[config.mk]
export PLATFORM = asap7
export DESIGN_NAME = sbtr_fault_rx_flat
export DESIGN_NICKNAME = d
export VERILOG_FILES = /design/src/rtl/sbtr_fault_rx_if.sv /design/src/rtl/sbtr_fault_rx.sv /design/src/flat_wrapper.sv
export SDC_FILE = /design/constraint.sdc
export NUM_CORES = 1
export LEC_CHECK = 0
export ABC_AREA = 0
export BUFFER_PORTS_ARGS = -buffer_cell BUFx2_ASAP7_75t_R
export CORE_MARGIN = 1
export CORE_UTILIZATION = 66
export CORNER = BC
export CTS_CLUSTER_DIAMETER = 30
export DETAILED_ROUTE_END_ITERATION = 10
export PLACE_DENSITY = 0.86
export SLEW_MARGIN = 0
export SYNTH_ARGS = -nofsm -noshare
export SYNTH_HDL_FRONTEND = slang
export SYNTH_SLANG_ARGS = --single-unit
[constraint.sdc]
# times in ps, capacitances in fF
create_clock -name CLK -period 430 [get_ports CLK]
set_input_delay 86 -clock CLK [delete_from_list [all_inputs] [get_ports CLK]]
set_output_delay 86 -clock CLK [all_outputs]
set_load 0.5 [all_outputs]
[src/rtl/sbtr_fault_rx_if.sv]
// Scan/control bundle between an SBTR fault-frame source and its receiver.
interface sbtr_fault_rx_if #(
  parameter int SR_LEN = 8
);
  logic              EN;
  logic              SI;
  logic              DONE;
  logic              SO;
  logic [1:0]        FI_MODE;
  logic [SR_LEN-1:0] FMASK;
  logic              TFEn;
  logic              ERR;

  modport master (output EN, SI, DONE, input SO, FI_MODE, FMASK, TFEn, ERR);
  modport slave  (input EN, SI, DONE, output SO, FI_MODE, FMASK, TFEn, ERR);
endinterface

[src/rtl/sbtr_fault_rx.sv]
// SBTR fault-frame receiver: deserialises {mode, timeout, mask} from SI/EN and
// times TFEn during the DONE window; SO forwards the stream to the next receiver.
//
// state   | meaning
// S_IDLE  | no frame activity since reset / last DONE window
// S_SHIFT | frame bits being (or having been) shifted in
// S_ARMED | permanent fault latched, TFEn rises on the next edge
// S_WAIT  | transient fault latched, timer counting towards the fire edge
// S_FIRE  | single-cycle pulse driven (mode 2)
// S_HOLD  | TFEn held high until DONE drops
// S_SPENT | window used up or frame rejected; waiting for DONE to drop
module sbtr_fault_rx #(
  parameter int SR_LEN = 8,
  parameter int TW     = 16
) (
  input logic           CLK,
  input logic           RST,
  sbtr_fault_rx_if.slave bus
);

  localparam int FRAME_LEN = 2 + TW + SR_LEN;
  localparam int CW        = $clog2(FRAME_LEN + 2);
  localparam logic [CW-1:0] CNT_FULL = CW'(FRAME_LEN);
  localparam logic [CW-1:0] CNT_SAT  = CW'(FRAME_LEN + 1);

  typedef enum logic [2:0] {
    S_IDLE, S_SHIFT, S_ARMED, S_WAIT, S_FIRE, S_HOLD, S_SPENT
  } state_t;

  state_t                 state_q, state_d;
  logic [FRAME_LEN-1:0]   sr_q, sr_d;
  logic                   so_q, so_d;
  logic [1:0]             mode_q, mode_d;
  logic [SR_LEN-1:0]      mask_q, mask_d;
  logic [TW-1:0]          tout_q, tout_d;
  logic [TW-1:0]          timer_q, timer_d;
  logic [CW-1:0]          cnt_q, cnt_d;
  logic                   tfen_q, tfen_d;
  logic                   err_q, err_d;

  logic [1:0]             f_mode;
  logic [TW-1:0]          f_tout;
  logic [SR_LEN-1:0]      f_mask;
  logic [TW-1:0]          timer_inc;
  logic [TW:0]            timer_p2;
  logic                   in_inj;

  always_comb begin
    state_d = state_q;
    sr_d    = sr_q;
    so_d    = so_q;
    mode_d  = mode_q;
    mask_d  = mask_q;
    tout_d  = tout_q;
    timer_d = timer_q;
    cnt_d   = cnt_q;
    tfen_d  = 1'b0;
    err_d   = err_q;

    f_mode    = sr_q[FRAME_LEN-1:FRAME_LEN-2];
    f_tout    = sr_q[FRAME_LEN-3:SR_LEN];
    f_mask    = sr_q[SR_LEN-1:0];
    timer_inc = (timer_q == tout_q) ? timer_q : timer_q + TW'(1);
    // Fire when the post-edge timer equals timeout-1, i.e. DONE edge number == timeout.
    timer_p2  = {1'b0, timer_q} + (TW+1)'(2);
    in_inj    = state_q inside {S_ARMED, S_WAIT, S_FIRE, S_HOLD, S_SPENT};

    if (bus.EN) begin
      sr_d    = {sr_q[FRAME_LEN-2:0], bus.SI};
      so_d    = sr_q[FRAME_LEN-1];
      state_d = S_SHIFT;
      if (in_inj)              cnt_d = CW'(1);
      else if (cnt_q != CNT_SAT) cnt_d = cnt_q + CW'(1);
      if (bus.DONE) err_d = 1'b1;
    end else if (bus.DONE) begin
      case (state_q)
        S_IDLE, S_SHIFT: begin
          if (cnt_q == CNT_FULL) begin
            mode_d  = f_mode;
            mask_d  = f_mask;
            tout_d  = f_tout;
            timer_d = '0;
            if (!f_mode[1]) begin
              state_d = S_ARMED;
            end else if (f_tout == '0) begin
              err_d   = 1'b1;
              state_d = S_SPENT;
            end else if (f_tout == TW'(1)) begin
              tfen_d  = 1'b1;
              state_d = f_mode[0] ? S_HOLD : S_FIRE;
            end else begin
              state_d = S_WAIT;
            end
          end else begin
            err_d   = 1'b1;
            state_d = S_SPENT;
          end
        end
        S_ARMED: begin
          tfen_d  = 1'b1;
          state_d = S_HOLD;
        end
        S_WAIT: begin
          timer_d = timer_inc;
          if (timer_p2 == {1'b0, tout_q}) begin
            tfen_d  = 1'b1;
            state_d = mode_q[0] ? S_HOLD : S_FIRE;
          end
        end
        S_FIRE: begin
          timer_d = timer_inc;
          state_d = S_SPENT;
        end
        S_HOLD: begin
          timer_d = timer_inc;
          tfen_d  = 1'b1;
        end
        S_SPENT: timer_d = timer_inc;
        default: state_d = S_IDLE;
      endcase
    end else if (in_inj) begin
      state_d = S_IDLE;
      cnt_d   = '0;
    end
  end

  always_ff @(posedge CLK) begin
    if (!RST) begin
      state_q <= S_IDLE;
      sr_q    <= '0;
      so_q    <= 1'b0;
      mode_q  <= '0;
      mask_q  <= '0;
      tout_q  <= '0;
      timer_q <= '0;
      cnt_q   <= '0;
      tfen_q  <= 1'b0;
      err_q   <= 1'b0;
    end else begin
      state_q <= state_d;
      sr_q    <= sr_d;
      so_q    <= so_d;
      mode_q  <= mode_d;
      mask_q  <= mask_d;
      tout_q  <= tout_d;
      timer_q <= timer_d;
      cnt_q   <= cnt_d;
      tfen_q  <= tfen_d;
      err_q   <= err_d;
    end
  end

  assign bus.SO      = so_q;
  assign bus.FI_MODE = mode_q;
  assign bus.FMASK   = mask_q;
  assign bus.TFEn    = tfen_q;
  assign bus.ERR     = err_q;

endmodule
[src/flat_wrapper.sv]
// flat-port wrapper written by rule: the top's interface ports become plain ports
module sbtr_fault_rx_flat 
#(
  parameter int SR_LEN = 8,
  parameter int TW     = 16
)
  (CLK, RST, bus_EN, bus_SI, bus_DONE, bus_SO, bus_FI_MODE, bus_FMASK, bus_TFEn, bus_ERR);
  sbtr_fault_rx_if #(.SR_LEN(SR_LEN)) bus_i ();
  input logic CLK;
  input logic RST;
  input wire logic [$bits(bus_i.EN)-1:0] bus_EN;
  input wire logic [$bits(bus_i.SI)-1:0] bus_SI;
  input wire logic [$bits(bus_i.DONE)-1:0] bus_DONE;
  output wire logic [$bits(bus_i.SO)-1:0] bus_SO;
  output wire logic [$bits(bus_i.FI_MODE)-1:0] bus_FI_MODE;
  output wire logic [$bits(bus_i.FMASK)-1:0] bus_FMASK;
  output wire logic [$bits(bus_i.TFEn)-1:0] bus_TFEn;
  output wire logic [$bits(bus_i.ERR)-1:0] bus_ERR;
  assign bus_i.EN = bus_EN;
  assign bus_i.SI = bus_SI;
  assign bus_i.DONE = bus_DONE;
  assign bus_SO = bus_i.SO;
  assign bus_FI_MODE = bus_i.FI_MODE;
  assign bus_FMASK = bus_i.FMASK;
  assign bus_TFEn = bus_i.TFEn;
  assign bus_ERR = bus_i.ERR;
  sbtr_fault_rx #(.SR_LEN(SR_LEN), .TW(TW)) u_core (.CLK(CLK), .RST(RST), .bus(bus_i));
endmodule
After elaboration in Yosys (flattened, before gate mapping)

Cells that the tools add are included.

Output and inout port bits: 13
Bits of input ports: 5
Logic and storage cells: 90
Register bits after elaboration: 79

Add/subtract/negate cells: 3
Reductions and logical operators: 21
Bitwise logic cells: 3
Equal/unequal tests: 20
Multiplexer cells: 32

Operators with widths:

| operator                | number |
|---|---|
| $mux W16                | 2 |
| $pmux W16 S2            | 1 |
| $mux W5                 | 5 |
| $mux W3                 | 7 |
| $add A16 B2 Y17 const B | 1 |
| $eq A17 B16 Y1          | 1 |
| $add A16 B1 Y16 const B | 1 |
| $eq A16 B1 Y1 const B   | 1 |
| $eq A16 B16 Y1          | 1 |
| $logic_not A16 Y1       | 1 |
| $mux W1                 | 15 |
| $pmux W3 S5             | 1 |
| $reduce_bool A2 Y1      | 5 |
| $eq A3 B3 Y1 const B    | 3 |
| $ne A3 B3 Y1 const B    | 3 |
| $reduce_and A3 Y1       | 3 |
| $reduce_and A4 Y1       | 2 |
| $reduce_or A2 Y1        | 4 |
| $eq A3 B2 Y1 const B    | 2 |
| $ne A2 B2 Y1 const B    | 3 |
| $add A5 B1 Y5 const B   | 1 |
| $eq A5 B5 Y1 const B    | 1 |
| $ne A5 B5 Y1 const B    | 1 |
| $reduce_and A5 Y1       | 1 |
| 11 further kinds        | 13 |

Depth between registers and ports, before layout

Gate-level depths: netlist of the first run.

Depth in word-level cells: 8
Gate-level depth with buffers: 9
Depth with buffers taken out: 7

Worst setup path before layout of the first run

No wires, ideal clock.

Path kind: flip-flop to flip-flop
From: register u_core.timer_q[3]
To: register u_core.state_q[1]
Cell stages (with the launch flop): 10
Period minus slack after synthesis: 264.3 ps
Data required time: 420.8 ps
Data arrival time: 255.1 ps
Path slack: 165.7 ps
Library setup time: 9.2 ps
Buffers on the path: 2
Path through: DFFHQNx1 -> BUFx6f -> OR5x1 -> BUFx6f -> OA21x2 -> OR5x1 -> OR4x1 -> OR5x1 -> AND3x2 -> AO32x1

Longest elaborated chain between the ends: 4

RTL lines:

| what                               | line                 | source |
|---|---|---|
| from (decl)                        | sbtr_fault_rx.sv:36  | `logic [TW-1:0] timer_q, timer_d;` |
| from (signal assigned)             | sbtr_fault_rx.sv:146 | `timer_q <= timer_d;` |
| $add A16 B2 Y17                    | sbtr_fault_rx.sv:65  | `timer_p2 = {1'b0, timer_q} + (TW+1)'(2);` |
| $eq A17 B16 Y1                     | sbtr_fault_rx.sv:105 | `if (timer_p2 == {1'b0, tout_q}) begin` |
| $ne A3 B3 Y1 (no source line)      | n/a                  |  |
| $reduce_and A3 Y1 (no source line) | n/a                  |  |
| to (signal assigned)               | sbtr_fault_rx.sv:140 | `state_q <= state_d;` |
| to (decl)                          | sbtr_fault_rx.sv:30  | `state_t state_q, state_d;` |

No other way between the ends.
A chain may end at the register's enable or synchronous reset.

Worst setup path in the final report of the first run

From: register u_core.timer_q[1]
To: register u_core.state_q[0]

Longest elaborated chain between the ends: 4

RTL lines:

| what                               | line |
|---|---|
| $add A16 B2 Y17                    | sbtr_fault_rx.sv:65 |
| $eq A17 B16 Y1                     | sbtr_fault_rx.sv:105 |
| $ne A4 B4 Y1 (no source line)      | n/a |
| $reduce_and A3 Y1 (no source line) | n/a |

No other way between the ends.

==> insert_results.sql, run 1 <==
INSERT INTO impl_metrics (metric_group, metric, value, unit) VALUES
('placed_design', 'post_dp_cell_area', '61.8', 'sq um'),
('logic_synthesis', 'synth-seq-cells', '79', ''),
('finish', 'final_design_area_no_fill', '64.5', 'sq um'),
('timing', 'finalHoldViolCount', '0', ''),
('die', 'die_width', '11.6', 'um'),
('logic_synthesis', 'post_synth_instance_area', '61.0', 'sq um'),
('pwr', 'power_per_cell_area', '8930', 'nW/um^2'),
('global_route', 'grt_overflow_total', '0', ''),
('route', 'detail_route.wirelength', '1060', 'um'),
('global_route', 'grtUsageTotal', '9.84', '%'),
('route', 'route.detailed.wl_per_inst', '1.93', 'um'),
('die', 'rows', '35', ''),
('pwr', 'clkPwrFrac', '41.1', '%'),
('run', 'max_cap_violations', '0', ''),
('die', 'core', '90.3', 'sq um'),
('setup_path', 'criticalPathCategory', 'reg2reg', ''),
('logic_synthesis', 'postSynth.asyncResetShare', '0', '%'),
('route', 'route.m4.wl', '88', 'um'),
('pwr', 'relative_contribution_of_sequential_cells_to_total_power', '50.8', '%'),
('setup_path', 'required', '471', 'ps'),
('logic_synthesis', 'synth_fp_nets', '482', ''),
('clock_network', 'cts_hold_buf', '0', ''),
('route', 'wl_m2', '419', 'um'),
('setup_path', 'crit_arrival', '341', 'ps'),
('clock_network', 'clock-sinks', '79', ''),
('route', 'drt_pass1_iterations', '4', ''),
('setup_path', 'crit_path_max_incr_delay', '64', 'ps'),
('setup_path', 'slowest_stage', 'OR5x1_ASAP7_75t_R', ''),
('timing', 'report.final.slew_viol_count', '0', ''),
('die', 'floorplan.die_area', '135', 'sq um'),
('logic_synthesis', 'postSynthCellCount', '477', ''),
('setup_path', 'worst_setup_path_end_kind', 'register', ''),
('setup_path', 'setup.worst_path.start_class', 'register', ''),
('route', 'wl_m3', '530', 'um'),
('die', 'start_util', '67.5', '%'),
('timing', 'minimum_hold_slack', '47.6', 'ps'),
('clock_network', 'path_clk_slew', '31', 'ps'),
('timing', 'timing_worst_slew_pin_value', '139', 'ps'),
('timing', 'fin_setup_tns', '0', 'ps'),
('global_route', 'first_global_vias', '3843', ''),
('setup_path', 'worstPathMaxFanout', '11', ''),
('route', 'detail_route.drc_violations', '0', ''),
('route', 'dr_vias', '4188', ''),
('placed_design', 'dp_hpwl', '722', 'um'),
('timing', 'unrepaired_setup_endpoints_after_global_routing', 'no', ''),
('pwr', 'logic_gate_share_of_total_power', '8.1', '%'),
('clock_network', 'cts_tree', 'built', ''),
('timing', 'setup-violations-final', '0', ''),
('setup_path', 'critical-path-top-cell-by-count', 'OR5x1_ASAP7_75t_R', ''),
('placed_design', 'portBuffers', '17', ''),
('hold_path', 'worst_hold_path_type', 'reg2reg', ''),
('placed_design', 'instance_count_after_placement_with_tap_cells_included', '533', ''),
('route', 'ant_nets', '0', ''),
('logic_synthesis', 'syn_avg_cell_area', '0.128', 'sq um'),
('timing', 'final_period_minus_worst_setup_slack', '300', 'ps'),
('finish', 'fillerInstances', '441', ''),
('global_route', 'grt_start_max_net_pins', '64', ''),
('pwr', 'power_switching_share', '24.4', '%'),
('logic_synthesis', 'most_used_flip_flop_cell_after_synthesis', 'DFFHQNx1_ASAP7_75t_R', ''),
('timing', 'final.setup_skew', '5.04', 'ps'),
('global_route', 'grt_first_pass_wirelength', '1750', 'um'),
('die', 'die_h', '11.6', 'um'),
('pwr', 'internal-power', '0.435', 'mW'),
('finish', 'flow.area_growth_from_synthesis', '5.76', '%'),
('route', 'routed_via_density', '7.63', ''),
('pwr', 'maximum_vdd_drop', '3.19', 'mV'),
('status', 'result_of_the_run', 'finished, final reports clean', ''),
('finish', 'finish.net_count', '479', ''),
('clock_network', 'insertion_delay', '50', 'ps'),
('pwr', 'power', '0.576', 'mW'),
('logic_synthesis', 'yosysWarnings', '1', '');
[sequential cells by signal (all words and copies together), names as in the netlist]
name                flops
u_core.cnt_q            5
u_core.bus.ERR          1
u_core.tout_q          16
u_core.timer_q         16
u_core.state_q          3
u_core.bus.SO           1
u_core.sr_q            26
u_core.bus.TFEn         1
u_core.bus.FI_MODE      2
u_core.bus.FMASK        8
[placed cells by master (no fill, tap or decap), types with 13 or more instances in the layout]
master / synthesis / final
AND3x1_ASAP7_75t_R: 14 / 14
AO21x1_ASAP7_75t_R: 30 / 30
BUFx2_ASAP7_75t_R: 28 / 27
DFFHQNx1_ASAP7_75t_R: 79 / 79
INVx1_ASAP7_75t_R: 68 / 68
NAND2x1_ASAP7_75t_R: 50 / 50
OA211x2_ASAP7_75t_R: 67 / 67
OR4x1_ASAP7_75t_R: 13 / 13
XOR2x2_ASAP7_75t_R: 16 / 16
[power by group through the flow]
stage | Combinational, mW | Sequential (mW) | Clock, mW
final | 0.0466 | 0.293 | 0.236
after CTS | 0.0462 | 0.292 | 0.236
after floorplan | 0.0437 | 0.300 | 0
after detailed placement | 0.0459 | 0.303 | 0
after global routing | 0.0489 | 0.293 | 0.244
after global placement | 0.0453 | 0.303 | 0
[final timing paths]
kind	start	to	slack (ps)	cells after the start
min reg2reg	u_core.bus.ERR	u_core.bus.ERR	48	2
max	u_core.timer_q[1]	u_core.state_q[0]	130	7
max reg2reg	u_core.timer_q[1]	u_core.state_q[0]	130	7
min	u_core.bus.ERR	u_core.bus.ERR	48	2
[synth_stat cells (4+ instances only)]
library cell,n,share of area (%)
AO21x1_ASAP7_75t_R,30,4.3
NOR3x1_ASAP7_75t_R,5,1.3
OR4x1_ASAP7_75t_R,13,2.2
NOR2x1_ASAP7_75t_R,6,0.86
OA21x2_ASAP7_75t_R,10,1.7
XOR2x2_ASAP7_75t_R,16,4.2
OR5x1_ASAP7_75t_R,8,1.5
AND2x2_ASAP7_75t_R,11,1.6
OR3x1_ASAP7_75t_R,12,1.7
AOI21x1_ASAP7_75t_R,4,0.77
DFFHQNx1_ASAP7_75t_R,79,38
XNOR2x2_ASAP7_75t_R,12,3.2
OA211x2_ASAP7_75t_R,67,13
AND3x1_ASAP7_75t_R,14,2.0
AND4x1_ASAP7_75t_R,4,0.67
OR2x2_ASAP7_75t_R,10,1.4
BUFx2_ASAP7_75t_R,28,3.3
INVx1_ASAP7_75t_R,68,4.9
NAND2x1_ASAP7_75t_R,50,7.2
OAI21x1_ASAP7_75t_R,11,2.1
[worst min-delay path, stage by stage, from the launching register on]
cell	delay [ps]
DFFHQNx1_ASAP7_75t_R	38
INVx1_ASAP7_75t_R	7
OA21x2_ASAP7_75t_R	16
[layer usage]
layer,track usage [%],vias to the layer above
M3,20.2,232
M6,0,0
M2,22.5,2306
M7,0,-
M4,2.48,17
M5,2.69,0
M1,-,1633
[cell families after synthesis]
logic type / share of synthesized area (%)
xor+xnor: 7.94
buf+inv: 9.23
simple gates: 21.5
flops: 37.8
compound gates: 23.5
[cell type report]
cell class,count,area [sq um],share of cell area [%]
clock buffer,14,2.07,3.21
clock inverter,2,0.642,0.995
inverter,68,2.97,4.61
multi-input combinational,297,32.3,50.1
sequential,79,23.0,35.7
tap,70,2.04,3.17
timing repair buffer,19,1.41,2.19
[stage by stage]
step | worst slack (ps) | util, %
floorplan | 166 | -
global placement | 107 | 68.4
detailed placement | 102 | 68.4
CTS | 133 | 71.4
global route | 123 | 71.4
finish | 130 | 71.4
Power figures use the tool's default switching activity.
==> run 2: changes to the inputs <==
--- a/config.mk
+++ b/config.mk
@@ -8,11 +8,11 @@
 export ABC_AREA = 0
 export BUFFER_PORTS_ARGS = -buffer_cell BUFx2_ASAP7_75t_R
 export CORE_MARGIN = 1
-export CORE_UTILIZATION = 66
+export CORE_UTILIZATION = 62
 export CORNER = BC
 export CTS_CLUSTER_DIAMETER = 30
 export DETAILED_ROUTE_END_ITERATION = 10
-export PLACE_DENSITY = 0.86
+export PLACE_DENSITY = 0.82
 export SLEW_MARGIN = 0
 export SYNTH_ARGS = -nofsm -noshare
 export SYNTH_HDL_FRONTEND = slang
==> constraint.sdc (replaced) <==
# times in ps, capacitances in fF
create_clock -name CLK -period 314 [get_ports CLK]
set_input_delay 62.8 -clock CLK [delete_from_list [all_inputs] [get_ports CLK]]
set_output_delay 62.8 -clock CLK [all_outputs]
set_load 0.5 [all_outputs]
==> run 2 against run 1 <==
  * Maximum frequency is 5.0% higher
  * Clock-buffer cell count is 4 lower
  * Utilization is 4.4 points lower
  * Die area is 5.3% higher
  * Clock skew hardly changed
  * Cell area is 0.25% lower
  * Via count is 1.8% lower
  * Non-clock buffer count is 6 higher
  * Power is 25% higher
  * Global-route usage is 0.28 points lower
  * Sequential power is 37% higher
  * Sequential share of layout area is 0.089 points higher
  * Critical endpoint unchanged
  * Highest routed layer unchanged
==> insert_results.sql, run 2 (same netlist as run 1, synthesis figures left out) <==
INSERT INTO impl_metrics (metric_group, metric, value, unit) VALUES
('status', 'result_of_the_run', 'finished, final reports clean', ''),
('finish', 'layout_top_registers', 'u_core.sr_q x26, u_core.timer_q x16, u_core.tout_q x16', ''),
('timing', 'setup-violations-final', '0', ''),
('finish', 'mostFrequentLayoutCell', 'DFFHQNx1_ASAP7_75t_R', ''),
('die', 'start_util', '63.5', '%'),
('setup_path', 'worst-r2r-cell-count', '7', ''),
('finish', 'finish.net_count', '485', ''),
('clock_network', 'cts_resized', '0', ''),
('clock_network', 'insertion_delay', '51', 'ps'),
('setup_path', 'worst_setup_path_end_kind', 'register', ''),
('finish', 'antenna-diode-count', '0', ''),
('setup_path', 'required', '355', 'ps'),
('timing', 'max_slew_margin', '49.1', '%'),
('global_route', 'grt_first_pass_wirelength', '1740', 'um'),
('route', 'routed_via_density', '7.38', ''),
('global_route', 'grt_overflow_total', '0', ''),
('route', 'detail_route.wirelength', '1060', 'um'),
('clock_network', 'cts_hold_buf', '0', ''),
('clock_network', 'ctsHtreeMaxLevel', '3', ''),
('die', 'floorplan.die_area', '142', 'sq um'),
('timing', 'finalHoldViolCount', '0', ''),
('setup_path', 'crit_arrival', '326', 'ps'),
('route', 'wl_m2', '435', 'um'),
('pwr', 'p_leak', '42.7', 'nW'),
('finish', 'drive_gt1_share', '35.5', '%'),
('route', 'wl_m3', '505', 'um'),
('route', 'detail_route.drc_violations', '0', ''),
('route', 'dr_vias', '4111', ''),
('hold_path', 'worst_hold_path_type', 'in2reg', ''),
('run', 'max_cap_violations', '0', ''),
('timing', 'layout_worst_path_cycle_share', '91.0', '%'),
('route', 'drt_iter0_markers', '170', ''),
('timing', 'timing_worst_slew_pin_value', '163', 'ps'),
('pwr', 'maximum_vdd_drop', '4.52', 'mV'),
('setup_path', 'crit_start', 'u_core.timer_q[2]', ''),
('clock_network', 'clock_path_buffers', '2', ''),
('timing', 'timing.fmax', '3.50', 'GHz'),
('timing', 'final.setup_skew', '5.03', 'ps'),
('clock_network', 'cts_tree', 'built', ''),
('finish', 'flip_flop_count_of_the_largest_register_all_copies_and_words_added', '26', ''),
('setup_path', 'r2r_start', 'u_core.timer_q[2]', ''),
('timing', 'final_period_minus_worst_setup_slack', '286', 'ps'),
('die', 'die_h', '11.9', 'um'),
('setup_path', 'setup.worst_path.start_class', 'register', ''),
('die', 'rows', '36', ''),
('clock_network', 'path_clk_slew', '34', 'ps'),
('route', 'ant_nets', '0', ''),
('timing', 'fin_setup_tns', '0', 'ps'),
('timing', 'unrepaired_setup_endpoints_after_global_routing', 'no', ''),
('die', 'io_pins', '18', ''),
('hold_path', 'worstHoldStart', 'bus_SI', ''),
('setup_path', 'r2r_slack', '28', 'ps'),
('finish', 'flow.area_growth_from_synthesis', '5.50', '%'),
('placed_design', 'post-place-ws', '30.6', 'ps'),
('finish', 'register_ranked_first_by_flip_flop_count', 'u_core.sr_q', ''),
('global_route', 'grtUsageTotal', '9.56', '%'),
('die', 'die_width', '11.9', 'um'),
('clock_network', 'clockRootBuffer', 'BUFx2_ASAP7_75t_R', ''),
('route', 'route.detailed.wl_per_inst', '1.90', 'um'),
('clock_network', 'clock-sinks', '79', ''),
('setup_path', 'worstSetupEndpoint', 'u_core.state_q[0]', ''),
('finish', 'most-common-layout-cells', '79 x DFFHQNx1_ASAP7_75t_R, 68 x INVx1_ASAP7_75t_R, 67 x OA211x2_ASAP7_75t_R', ''),
('route', 'route.m4.wl', '85', 'um'),
('placed_design', 'globalplace.congestion', '0.601', ''),
('pwr', 'power_per_cell_area', '11200', 'nW/um^2'),
('hold_path', 'worst_hold_path.num_cells', '2', ''),
('timing', 'report.final.slew_viol_count', '0', ''),
('setup_path', 'criticalPathCategory', 'reg2reg', ''),
('global_route', 'grt_start_max_net_pins', '58', ''),
('clock_network', 'cts_made_buffers', '9', ''),
('global_route', 'first_global_vias', '3721', ''),
('placed_design', 'portBuffers', '17', ''),
('die', 'core', '96.1', 'sq um'),
('finish', 'fillerInstances', '511', ''),
('timing', 'final.setup.worst_slack', '28.3', 'ps'),
('placed_design', 'dp_hpwl', '736', 'um'),
('clock_network', 'postCtsSetupRepairBufs', '0', ''),
('setup_path', 'crit-reg2reg-capture', 'u_core.state_q[0]', ''),
('setup_path', 'worstPathMaxFanout', '7', ''),
('route', 'drt_pass1_iterations', '4', '');
[run 2: changes by cell type in the layout (fill, tap and decap cells not counted), sizes merged]
cell | before | now
BUF | 33 | 35
CKINVDC | 2 | 1
INV | 68 | 73
[run 2: final cells by class]
class	instances	area [sq um]	share of cell area, %
multi-input cells	297	32.3	50.2
repair buffers	25	2.00	3.11
well taps	72	2.10	3.26
flip-flops and latches	79	23.0	35.8
clock inverters	6	0.816	1.27
inverters	68	2.97	4.62
clock buffers	10	1.09	1.70
[run 2: critical path: stages (launching register included)]
cell	delay, ps
DFFHQNx1_ASAP7_75t_R	61
OR3x1_ASAP7_75t_R	44
OR3x1_ASAP7_75t_R	44
XNOR2x1_ASAP7_75t_R	22
OR4x1_ASAP7_75t_R	30
OR5x1_ASAP7_75t_R	40
NAND3x1_ASAP7_75t_R	14
AND3x1_ASAP7_75t_R	18
[run 2: power breakdown]
part           leakage, nW  total, mW  internal (mW)  switching [mW]
registers             12.9      0.401          0.389          0.0119
logic                 28.5     0.0635         0.0300          0.0334
clock network         1.32      0.255         0.0982           0.157
[run 2: metal layers]
metal	vias up	GRT usage (%)	share of wire (%)
M7	-	0	0
M6	0	0	0
M5	0	3.17	2.9
M4	28	2.05	8.0
M3	209	18.0	48
M2	2228	23.6	41
M1	1646	-	-
[run 2: how the worst min path moves through the flow]
| stage | to |
|---|---|
| CTS | u_core.sr_q[0] |
| detailed placement | u_core.bus.ERR |
| floorplan | u_core.timer_q[5] |
| finish | u_core.sr_q[0] |
| global route | u_core.sr_q[0] |
| global placement | u_core.bus.ERR |
[run 2: through the flow]
| stage | instance area (sq um) | power [mW] | instances | util [%] | hold WS (ps) |
|---|---|---|---|---|---|
| floorplan | 61.0 | 0.471 | 477 | - | 43.2 |
| global placement | 62.4 | 0.477 | 541 | 65.0 | 46.2 |
| detailed placement | 62.4 | 0.478 | 541 | 65.0 | 46.7 |
| CTS | 64.3 | 0.720 | 557 | 67.0 | 29.1 |
| global route | 64.3 | 0.738 | 557 | 67.0 | 26.2 |
| finish | 64.3 | 0.719 | 557 | 67.0 | 30.7 |
==> run 3: changes to the inputs <==
--- a/config.mk
+++ b/config.mk
@@ -7,7 +7,7 @@
 export LEC_CHECK = 0
 export ABC_AREA = 0
 export BUFFER_PORTS_ARGS = -buffer_cell BUFx2_ASAP7_75t_R
-export CORE_MARGIN = 1
+export CORE_MARGIN = 1.2
 export CORE_UTILIZATION = 62
 export CORNER = BC
 export CTS_CLUSTER_DIAMETER = 30
==> run 3 against run 2 <==
  * Sequential cell count unchanged
  * Power increased by 0.40%
  * Maximum frequency decreased by 0.66%
  * Sequential power about the same
  * Utilization increased by 0.43 points
  * Critical path depth unchanged
  * Clock skew increased by 0.65 ps
  * Sequential share of layout area about the same
  * Worst setup slack got worse by 1.9 ps
  * Global-route usage decreased by 1.2 points
  * Hold slack improved by 0.32 ps
  * Critical endpoint unchanged
  * Largest power group unchanged
==> insert_results.sql, run 3 (same netlist as run 1, synthesis figures left out) <==
INSERT INTO impl_metrics (metric_group, metric, value, unit) VALUES
('finish', 'most-common-layout-cells', '79 x DFFHQNx1_ASAP7_75t_R, 68 x INVx1_ASAP7_75t_R, 67 x OA211x2_ASAP7_75t_R', ''),
('route', 'drt_pass1_iterations', '4', ''),
('finish', 'register_ranked_first_by_flip_flop_count', 'u_core.sr_q', ''),
('finish', 'flip_flop_count_of_the_largest_register_all_copies_and_words_added', '26', ''),
('route', 'route.m4.wl', '94', 'um'),
('route', 'ant_nets', '0', ''),
('clock_network', 'postCtsSetupRepairBufs', '0', ''),
('pwr', 'clkPwrFrac', '35.8', '%'),
('setup_path', 'worst-path-buf-inv', '0', ''),
('die', 'die_h', '12.3', 'um'),
('pwr', 'maximum_vdd_drop', '4.61', 'mV'),
('status', 'result_of_the_run', 'finished, final reports clean', ''),
('timing', 'timing.fmax', '3.48', 'GHz'),
('clock_network', 'clock-sinks', '79', ''),
('setup_path', 'worst_setup_path_end_kind', 'register', ''),
('timing', 'minimum_hold_slack', '31.0', 'ps'),
('global_route', 'grt_overflow_total', '0', ''),
('die', 'rows', '36', ''),
('setup_path', 'setup.worst_path.start_class', 'register', ''),
('finish', 'finish.net_count', '486', ''),
('finish', 'final_cells', '557', ''),
('die', 'die_width', '12.3', 'um'),
('hold_path', 'worst_hold_path.num_cells', '2', ''),
('finish', 'layout_top_registers', 'u_core.sr_q x26, u_core.timer_q x16, u_core.tout_q x16', ''),
('pwr', 'p_leak', '42.8', 'nW'),
('run', 'max_cap_violations', '0', ''),
('setup_path', 'critical_path.cell_chain', 'OR5x1 -> OA21x2 -> OR5x1 -> OR4x1 -> OR5x1 -> NAND3x1 -> AND3x1', ''),
('setup_path', 'crit_path_max_incr_delay', '59', 'ps'),
('placed_design', 'dp_hpwl', '730', 'um'),
('global_route', 'first_global_vias', '3604', ''),
('pwr', 'relative_contribution_of_sequential_cells_to_total_power', '55.5', '%'),
('clock_network', 'insertion_delay', '50', 'ps'),
('setup_path', 'r2r_start', 'u_core.timer_q[3]', ''),
('pwr', 'internal-power', '0.532', 'mW'),
('timing', 'final_period_minus_worst_setup_slack', '288', 'ps'),
('pwr', 'switching_power', '0.190', 'mW'),
('setup_path', 'worst-r2r-cell-count', '7', ''),
('hold_path', 'worst_hold_path_type', 'in2reg', ''),
('timing', 'timing_worst_slew_pin_value', '150', 'ps'),
('route', 'routed_via_density', '7.43', ''),
('timing', 'unrepaired_setup_endpoints_after_global_routing', 'no', ''),
('placed_design', 'post_dp_cell_area', '62.4', 'sq um'),
('die', 'start_util', '63.8', '%'),
('setup_path', 'crit-reg2reg-capture', 'u_core.state_q[0]', ''),
('finish', 'mostFrequentLayoutCell', 'DFFHQNx1_ASAP7_75t_R', ''),
('clock_network', 'ctsHtreeMaxLevel', '3', ''),
('clock_network', 'clockRootBuffer', 'BUFx2_ASAP7_75t_R', ''),
('hold_path', 'min_to', 'u_core.sr_q[0]', ''),
('finish', 'drive_gt1_share', '35.5', '%'),
('timing', 'setup-violations-final', '0', ''),
('finish', 'antenna-diode-count', '0', ''),
('setup_path', 'slowest_stage', 'OR5x1_ASAP7_75t_R', ''),
('finish', 'flow.area_growth_from_synthesis', '5.60', '%'),
('setup_path', 'r2r_slack', '26', 'ps'),
('global_route', 'grt_start_max_net_pins', '58', ''),
('route', 'detail_route.wirelength', '1020', 'um'),
('route', 'wl_m2', '428', 'um'),
('clock_network', 'cts_tree', 'built', ''),
('clock_network', 'clock_path_buffers', '2', ''),
('clock_network', 'path_clk_slew', '31', 'ps'),
('route', 'detail_route.drc_violations', '0', ''),
('die', 'io_pins', '18', ''),
('global_route', 'grt_first_pass_wirelength', '1690', 'um'),
('setup_path', 'required', '354', 'ps'),
('pwr', 'logic_gate_share_of_total_power', '8.7', '%'),
('pwr', 'power_per_cell_area', '11200', 'nW/um^2'),
('timing', 'report.final.slew_viol_count', '0', ''),
('placed_design', 'instance_count_after_placement_with_tap_cells_included', '542', ''),
('timing', 'finalHoldViolCount', '0', ''),
('placed_design', 'portBuffers', '17', ''),
('pwr', 'power', '0.722', 'mW'),
('route', 'drt_iter0_markers', '136', ''),
('die', 'core', '95.5', 'sq um'),
('setup_path', 'timing.critical_path.depth', '7', ''),
('clock_network', 'cts_made_buffers', '9', ''),
('timing', 'fin_setup_tns', '0', 'ps'),
('setup_path', 'worstPathMaxFanout', '9', ''),
('setup_path', 'criticalPathCategory', 'reg2reg', ''),
('route', 'dr_vias', '4137', ''),
('clock_network', 'cts_hold_buf', '0', ''),
('pwr', 'power_switching_share', '26.3', '%'),
('hold_path', 'worstHoldStart', 'bus_SI', ''),
('setup_path', 'crit_family', 'simple AND/OR/NAND/NOR gates', ''),
('timing', 'final.setup_skew', '5.67', 'ps'),
('timing', 'layout_worst_path_cycle_share', '91.6', '%'),
('route', 'wl_m3', '478', 'um'),
('global_route', 'grtUsageTotal', '8.36', '%'),
('route', 'route.detailed.wl_per_inst', '1.84', 'um'),
('die', 'floorplan.die_area', '152', 'sq um'),
('timing', 'max_slew_margin', '53.1', '%'),
('setup_path', 'critical-path-top-cell-by-count', 'OR5x1_ASAP7_75t_R', ''),
('placed_design', 'globalplace.congestion', '0.618', ''),
('setup_path', 'crit_arrival', '328', 'ps'),
('finish', 'final_design_area_no_fill', '64.4', 'sq um'),
('clock_network', 'cts_resized', '0', '');
run 3: stage by stage:
stage               util, %  worst slack, ps
floorplan                 -             49.7
global placement       65.4             34.1
detailed placement     65.4             28.6
CTS                    67.4             30.3
global route           67.4             22.9
finish                 67.4             26.4
run 3: power groups by stage:
stage               clock (mW)  combinational [mW]  sequential (mW)
finish                   0.258              0.0631            0.401
global route             0.270              0.0661            0.402
CTS                      0.260              0.0627            0.401
detailed placement           0              0.0623            0.415
global placement             0              0.0618            0.415
floorplan                    0              0.0598            0.411
run 3: final cells by class:
type,count,area (sq um)
inverters,68,2.97
flip-flops and latches,79,23.0
clock buffers,11,1.33
well taps,72,2.10
clock inverters,4,0.612
multi-input cells,297,32.3
repair buffers,26,2.03
fillers,472,31.2
run 3: worst max path at each step:
stage	startpoint	endpoint	slack (ps)
floorplan	u_core.timer_q[3]	u_core.state_q[1]	50
global placement	u_core.timer_q[3]	u_core.state_q[1]	34
detailed placement	u_core.timer_q[3]	u_core.state_q[1]	29
CTS	u_core.timer_q[3]	u_core.state_q[0]	30
global route	u_core.timer_q[3]	u_core.state_q[0]	23
finish	u_core.timer_q[3]	u_core.state_q[0]	26
run 3: metal layers:
| layer | share of wire, % | track usage (%) | vias to the layer above |
|---|---|---|---|
| M1 | - | - | 1647 |
| M2 | 42 | 21.1 | 2217 |
| M3 | 47 | 15.7 | 243 |
| M4 | 9.2 | 2.29 | 30 |
| M5 | 2.2 | 1.79 | 0 |
| M6 | 0 | 0 | 0 |
| M7 | 0 | 0 | - |
